[src/rtl/mem_stage_pkg.sv]
// rtl/mem_stage_pkg.sv - shared types and widths for the memory pipeline stage
package mem_stage_pkg;

  localparam int DATA_BITS = 24;
  localparam int DEST_BITS = 4;

  typedef enum logic {
    IDLE   = 1'b0,
    ACCESS = 1'b1
  } state_e;

  // Memory op latched on entry to ACCESS; the address is a slice of alu_result
  typedef struct packed {
    logic                 we;
    logic                 wbe;
    logic [DEST_BITS-1:0] dest;
    logic [DATA_BITS-1:0] wdata;
    logic [DATA_BITS-1:0] alu_result;
  } mem_op_t;

endpackage

[src/rtl/mem_timeout_counter.sv]
// rtl/mem_timeout_counter.sv - 8-bit cycle counter flagging the last allowed ACCESS cycle
module mem_timeout_counter (
  input  logic       clk_i,
  input  logic       rst_i,
  input  logic       clear_i,
  input  logic       enable_i,
  input  logic [7:0] limit_i,
  output logic       expire_o
);

  logic [7:0] count_q;
  logic [7:0] count_d;

  // Clear has priority so each new access starts counting from zero
  always_comb begin
    count_d = count_q;
    if (clear_i) begin
      count_d = 8'd0;
    end else if (enable_i) begin
      count_d = count_q + 8'd1;
    end
  end

  // Count register with synchronous active-low reset
  always_ff @(posedge clk_i) begin
    if (!rst_i) begin
      count_q <= 8'd0;
    end else begin
      count_q <= count_d;
    end
  end

  // High during the cycle in which the stage must give up if no ack arrives
  assign expire_o = enable_i && (count_q == (limit_i - 8'd1));

endmodule

[src/rtl/mem_stage.sv]
// rtl/mem_stage.sv - pipeline MEM stage with stalling memory access and timeout abort
module mem_stage
  import mem_stage_pkg::*;
#(
  parameter int ADDR_BITS = 16,
  parameter int TIMEOUT   = 15
) (
  input  logic                 clk,
  input  logic                 rst,
  input  logic                 in_valid,
  input  logic                 writeback_enable,
  input  logic                 mem_read_enable,
  input  logic                 mem_write_enable,
  input  logic [DEST_BITS-1:0] instruction_dest,
  input  logic [DATA_BITS-1:0] alu_result,
  input  logic [DATA_BITS-1:0] write_data,
  output logic                 stall,
  output logic                 mem_req,
  output logic                 mem_we,
  output logic [ADDR_BITS-1:0] mem_addr,
  output logic [DATA_BITS-1:0] mem_wdata,
  input  logic                 mem_ack,
  input  logic [DATA_BITS-1:0] mem_rdata,
  output logic                 wb_valid,
  output logic                 writeback_enable_out,
  output logic [DEST_BITS-1:0] instruction_dest_out,
  output logic [DATA_BITS-1:0] wb_data,
  output logic                 mem_error
);

  localparam logic [7:0] TIMEOUT_LIMIT = 8'(TIMEOUT);

  state_e               state_q, state_d;
  mem_op_t              op_q, op_d;
  logic                 wb_valid_q, wb_valid_d;
  logic                 wbe_q, wbe_d;
  logic [DEST_BITS-1:0] dest_q, dest_d;
  logic [DATA_BITS-1:0] data_q, data_d;
  logic                 err_q, err_d;
  logic                 stall_raw;
  logic                 expire;
  logic                 in_access;

  assign in_access = (state_q == ACCESS);

  mem_timeout_counter u_timeout (
    .clk_i    (clk),
    .rst_i    (rst),
    .clear_i  (!in_access),
    .enable_i (in_access),
    .limit_i  (TIMEOUT_LIMIT),
    .expire_o (expire)
  );

  // Next state, op capture, writeback fields and stall request
  always_comb begin
    state_d    = state_q;
    op_d       = op_q;
    wb_valid_d = 1'b0;
    wbe_d      = 1'b0;
    dest_d     = dest_q;
    data_d     = data_q;
    err_d      = err_q;
    stall_raw  = 1'b0;
    case (state_q)
      IDLE: begin
        if (in_valid) begin
          if (mem_read_enable || mem_write_enable) begin
            // A read+write combination is treated as a write
            stall_raw        = 1'b1;
            op_d.we          = mem_write_enable;
            op_d.wbe         = writeback_enable;
            op_d.dest        = instruction_dest;
            op_d.wdata       = write_data;
            op_d.alu_result  = alu_result;
            state_d          = ACCESS;
          end else begin
            wb_valid_d = 1'b1;
            wbe_d      = writeback_enable;
            dest_d     = instruction_dest;
            data_d     = alu_result;
          end
        end
      end
      ACCESS: begin
        if (mem_ack) begin
          state_d    = IDLE;
          wb_valid_d = 1'b1;
          wbe_d      = op_q.wbe;
          dest_d     = op_q.dest;
          data_d     = op_q.we ? op_q.alu_result : mem_rdata;
        end else if (expire) begin
          // Abort: retire the instruction without a register write
          state_d    = IDLE;
          wb_valid_d = 1'b1;
          err_d      = 1'b1;
        end else begin
          stall_raw = 1'b1;
        end
      end
      default: state_d = IDLE;
    endcase
  end

  // State, captured op and registered writeback outputs
  always_ff @(posedge clk) begin
    if (!rst) begin
      state_q    <= IDLE;
      op_q       <= '0;
      wb_valid_q <= 1'b0;
      wbe_q      <= 1'b0;
      dest_q     <= '0;
      data_q     <= '0;
      err_q      <= 1'b0;
    end else begin
      state_q    <= state_d;
      op_q       <= op_d;
      wb_valid_q <= wb_valid_d;
      wbe_q      <= wbe_d;
      dest_q     <= dest_d;
      data_q     <= data_d;
      err_q      <= err_d;
    end
  end

  assign stall                = rst && stall_raw;
  assign mem_req              = rst && in_access;
  assign mem_we               = op_q.we;
  assign mem_addr             = op_q.alu_result[ADDR_BITS-1:0];
  assign mem_wdata            = op_q.wdata;
  assign wb_valid             = wb_valid_q;
  assign writeback_enable_out = wbe_q;
  assign instruction_dest_out = dest_q;
  assign wb_data              = data_q;
  assign mem_error            = err_q;

endmodule

[config.mk]
export PLATFORM = ihp-sg13g2
export DESIGN_NAME = mem_stage
export DESIGN_NICKNAME = d
export VERILOG_FILES = /design/src/rtl/mem_stage_pkg.sv /design/src/rtl/mem_timeout_counter.sv /design/src/rtl/mem_stage.sv
export SDC_FILE = /design/constraint.sdc
export NUM_CORES = 1
export LEC_CHECK = 0
export BUFFER_PORTS_ARGS = -buffer_cell sg13g2_buf_2
export CORE_UTILIZATION = 40
export DETAILED_ROUTE_END_ITERATION = 6
export GPL_ROUTABILITY_DRIVEN = 0
export PLACE_DENSITY = 0.65
export SYNTH_ARGS = -nofsm -noshare
export SYNTH_HDL_FRONTEND = slang
export SYNTH_SLANG_ARGS = --single-unit
[constraint.sdc]
create_clock -name clk -period 2.6 [get_ports clk]
set_clock_uncertainty 0.2 [all_clocks]
set_input_delay 0 -clock clk [delete_from_list [all_inputs] [get_ports clk]]
set_output_delay 0 -clock clk [all_outputs]
set_load 0.01 [all_outputs]
==> flow_summary.ini, run 1 <==
[floorplan]
io_pins = 157
core_um2 = 20070
fp.dieArea_um2 = 32010
initial_core_util = 0.4127
nWellTaps = 0
die_x_um = 178.9
rows = 37
die_h_um = 178.9

[clock_tree]
cts_buffer_depth = 2
clk_pin_slew_worst_paths_ns = 0.03
numCtsBuffers = 17
cts_max_level = 4
postCtsHoldBufs = 96
root_buffer = buf_8
cts_setup_buffers = 0
cts_resized = 0
cts_tree = built
clock_sinks = 94
clkLatencyLatePin_ns = 0.29

[routing]
wire_per_inst_um = 25.61
drt-total-wl_um = 21210
ant_nets = 0
detailedRoute.firstIterationViolations = 163
vias = 4291
via_per_inst = 5.182
dr.pass1.iters = 4
drc = 0

[logic_synthesis]
syn_area_um2 = 8285
netlist_instances = 495
yosysSeqAreaShare = 0.5559
synth-seq-cells = 94
ys_warn_count = 1
synth.distinct_cells = 25
syn_area_per_cell_um2 = 16.74

[global_route]
grtUsageTotal = 0.08859
grt_pass1_vias = 4624
metal3_usage = 0.1365
grt_pass1_wl_um = 32040
grt_antenna_before_repair = 0
top_usage_layer = Metal2
overflow = 0
grt_max_degree = 17
metal4_usage = 0.002814
grt_util_metal2 = 0.2244

[finish]
drive_gt1_frac = 0.2114
fin_area_um2 = 12420
nNetsFinal = 911
synthToLayoutAreaGrowth_pct = 49.93
final_common_cell = buf_2
layout_common_cells = 156 x buf_2, 106 x nand2_1, 96 x dlygate4sd3_1, 94 x dfrbpq_1, 94 x tiehi
antenna_cells = 0

[placement]
io_buffers = 156
placed_area_um2 = 10090
hpwl_um = 15470

[setup_path]
crit_arrival_ns = 2.03
endpoint_kind = register
path_class = register to register
cp.required_ns = 2.57
path_max_fanout = 8
start_kind = register

[sta]
tightest_slew_ns = 0.7164
finalSetupViolations = 0
fin_crit_ns = 2.058
drv_slew = 0
rsz0062_at_grt = no
finalHoldViolations = 0
fanout_violations = 1
period_share = 0.7914
setup_tns_ns = 0
slew_headroom = 0.7143
fmax_mhz = 486.0

[power_and_ir_drop]
p_per_area_nw_per_um2 = 307.4
sw_frac_of_total = 0.1678
power_switching_uw = 640.8
combPwrFrac = 0.101
pwr-share-clk = 0.354
p_leak_nw = 579.3
power.share.sequential = 0.546
internal-power_mw = 3.177
peakVddDrop_mv = 4.541

[status]
violations = fanout limit
status = finished, violations left

[job]
max_cap_violations = 0

[worst_hold_path]
min_path_type = input pin to register
==> path summary, 6_finish.rpt <==
check | startpoint | endpoint | slack [ns] | cells after the start
min | mem_read_enable | wb_data[19]$_SDFFE_PN0P_ | 0.02 | 5
min reg2reg | wb_data[4]$_SDFFE_PN0P_ | wb_data[4]$_SDFFE_PN0P_ | 0.08 | 2
max reg2reg | in_access$_SDFF_PN0_ | op_q[22]$_SDFFE_PN0P_ | 0.54 | 8
max | in_access$_SDFF_PN0_ | op_q[22]$_SDFFE_PN0P_ | 0.54 | 8
==> registers in the layout, summed over array words and instances (netlist names) <==
signal / cells
writeback_enable_out: 1
in_access: 1
instruction_dest_out: 4
op_q: 13
mem_error: 1
u_timeout.count_q: 8
wb_valid: 1
mem_addr: 16
mem_we: 1
mem_wdata: 24
wb_data: 24
==> cell families (layout without fill, tap and decap cells) <==
| family | after synthesis | count (layout) | share of synthesized area |
|---|---|---|---|
| other | 1 | 94 | 0.0008761 |
| AOI/OAI and AO/OA | 137 | 137 | 0.1563 |
| muxes | 28 | 28 | 0.06133 |
| xor gates and xnor gates | 7 | 7 | 0.01227 |
| DFF | 94 | 94 | 0.5559 |
| buffers and inverters | 80 | 320 | 0.07601 |
| and+or+nand+nor | 148 | 148 | 0.1373 |
==> routing by layer <==
metal   vias up  wire length [um]
Metal1     2292                 -
Metal2     1940             11800
Metal3       59              9003
Metal4        0               401
Metal5        -                 0
==> metrics by stage <==
stage | util | instances | hold WS [ns] | setup WS [ns] | total power, mW
after floorplan | - | 588 | -0.1135 | 1.389 | 2.261
after global routing | 0.6188 | 828 | 0.04002 | 0.3611 | 3.936
final | 0.6188 | 828 | 0.01813 | 0.5424 | 3.818
after global placement | 0.5028 | 713 | -0.02963 | 0.8529 | 2.386
after detailed placement | 0.5028 | 713 | -0.02510 | 0.8133 | 2.394
after CTS | 0.6188 | 828 | 0.003205 | 0.5672 | 3.842
==> layout make-up <==
type                    count  area, um2
multi-input cells         320       3043
flip-flops and latches     94       4605
fillers                  1006       7651
tie cells                  94      682.2
clock inverters             2      10.89
clock buffers              17      749.3
repair buffers            297       3309
inverters                   4      21.77
==> synthesized netlist by cell type <==
cell      number  area share
dfrbpq_1      94        0.56
nor2_1        19       0.017
nor2b_1        6      0.0066
o21ai_1       55       0.060
buf_1         67       0.059
buf_4          2      0.0035
tiehi          1     0.00088
xor2_1         5      0.0088
inv_1          4      0.0026
buf_2          5      0.0055
nor4_2         1      0.0026
xnor2_1        2      0.0035
nor3_1         4      0.0044
nand2_1      106       0.093
buf_8          2      0.0057
a22oi_1       26       0.034
mux2_1        28       0.061
nand4_1        2      0.0026
nand3_1        2      0.0022
and2_1         5      0.0055
nor4_1         1      0.0013
nand2b_1       1      0.0011
a21oi_1       55       0.060
a221oi_1       1      0.0018
and3_2         1      0.0015
==> critical path: stages (launching register included) <==
cell and delay [ns]:
dfrbpq_1 0.21, nand2b_1 0.20, buf_1 0.17, nor2_1 0.19, buf_1 0.21, buf_1 0.21
nand2_1 0.09, a21oi_1 0.08, dlygate4sd3_1 0.38
==> power by group through the flow <==
stage,clock (mW),combinational [mW],sequential (mW)
finish,1.35,0.384,2.08
global route,1.43,0.419,2.09
CTS,1.38,0.378,2.08
detailed placement,0,0.292,2.10
global placement,0,0.287,2.10
floorplan,0,0.167,2.09
(Power assumes the default switching activity.)
==> run 2: changes to the inputs <==
PLACE_DENSITY = 0.68   (was 0.65)
clock period = 1.75 ns   (was 2.6 ns; I/O delays follow)
==> flow_summary.ini, run 2 (synthesized netlist as in run 1, its figures left out) <==
[status]
status = finished, violations left
violations = hold timing, fanout limit

[clock_tree]
clkLatencyLatePin_ns = 0.29
numCtsBuffers = 17
cts_buffer_depth = 2
root_buffer = buf_8
cts_max_level = 4
cts_tree = built
clock_sinks = 94
clk_pin_slew_worst_paths_ns = 0.03

[floorplan]
fp.dieArea_um2 = 32010
io_pins = 157
core_um2 = 20070
rows = 37
die_x_um = 178.9
nWellTaps = 0
die_h_um = 178.9
initial_core_util = 0.4127

[routing]
drt-total-wl_um = 20680
detailedRoute.firstIterationViolations = 182
ant_nets = 0
drc = 0
via_per_inst = 5.228
vias = 4350
dr.pass1.iters = 4
wire_per_inst_um = 24.85

[placement]
hpwl_um = 15470
io_buffers = 156
placed_area_um2 = 10180

[finish]
final_common_cell = buf_2
layout_common_cells = 161 x buf_2, 106 x nand2_1, 94 x dfrbpq_1, 94 x tiehi, 87 x dlygate4sd3_1
drive_gt1_frac = 0.2175
fin_area_um2 = 12380
multi_input_area_um2 = 3048
antenna_cells = 0
synthToLayoutAreaGrowth_pct = 49.47
nNetsFinal = 915
fill_cells = 1022
seq_area_um2 = 4605
fin_util = 0.6169

[power_and_ir_drop]
power_mw = 5.672
p_leak_nw = 576.6
peakVddDrop_mv = 6.210
p_per_area_nw_per_um2 = 458.1

[setup_path]
path_max_fanout = 8
path_class = input pin to register
critPathLaunch = mem_read_enable
start_kind = input pin
cp.required_ns = 1.73
r2r_start = in_access$_SDFF_PN0_
crit_arrival_ns = 1.67
endpoint_kind = register

[worst_hold_path]
min_path_type = input pin to register
worstHoldStart = in_valid

[sta]
finalHoldViolations = 1
fin_crit_ns = 1.698
rsz0062_at_grt = no
whs_ns = -0.001776
tightest_slew_ns = 0.3331
period_share = 0.9704
fmax_mhz = 588.9
slew_headroom = 0.8672
setup_tns_ns = 0
finalSetupViolations = 0
drv_slew = 0
fanout_violations = 1

[global_route]
grt_pass1_vias = 4577
grt_max_degree = 17
grtUsageTotal = 0.08781
overflow = 0
grt_pass1_wl_um = 31880
grt_antenna_before_repair = 0

[job]
max_cap_violations = 0
run 2: cell types whose count changed in the layout (fill, tap and decap cells not counted), sizes merged:
cell | before | now
buf | 218 | 231
dlygate4sd3 | 96 | 87
run 2: power breakdown:
part / total (mW) / internal [mW] / switching, mW
clock: 2.01 / 1.37 / 0.639
combinational: 0.565 / 0.299 / 0.266
sequential: 3.10 / 3.05 / 0.0476
total: 5.67 / 4.72 / 0.953
run 2: through the flow:
| step | setup WS [ns] | cells |
|---|---|---|
| 2_1_floorplan | 0.5394 | 588 |
| 3_3_place_gp | 0.2924 | 724 |
| 3_5_place_dp | 0.1821 | 724 |
| 4_1_cts | 0.01921 | 830 |
| 5_1_grt | 0.002274 | 832 |
| 6_report | 0.05189 | 832 |
run 2: final timing paths:
check                              end  slack, ns  cells past startpoint
min          mem_addr[14]$_SDFFE_PN0P_     -0.002                      6
min reg2reg   wb_data[21]$_SDFFE_PN0P_       0.09                      2
max              op_q[23]$_SDFFE_PN0P_       0.05                      8
max reg2reg      op_q[50]$_SDFFE_PN0P_       0.12                      6
run 2: metal layers:
metal | global-route usage | up-vias | wire length [um]
Metal5 | 0 | - | 0
Metal4 | 0.003096 | 0 | 386
Metal3 | 0.1321 | 73 | 8877
Metal2 | 0.2263 | 1979 | 11410
Metal1 | - | 2298 | -
run 2: cell type report:
cell class | instances | share of cell area
Inverter | 4 | 0.001758
Timing Repair Buffer | 301 | 0.2637
Sequential cell | 94 | 0.3719
Tie cell | 94 | 0.05509
Multi-Input combinational cell | 320 | 0.2462
Clock buffer | 17 | 0.06051
Clock inverter | 2 | 0.0008791
run 2: critical path, stage by stage:
cell and delay, ns:
dlygate4sd3_1 0.37, buf_2 0.10, nor2_1 0.24, buf_1 0.25
buf_1 0.18, o21ai_1 0.09, a21oi_1 0.07, dlygate4sd3_1 0.37
run 2: what timing repair did:
action / CTS / global route
setup endpoints to repair: 0 / 5
endpoints found under the hold margin: 94 / 0
hold buffers: 87 / 0
gates resized for setup: 0 / 2
setup buffers: 0 / 2
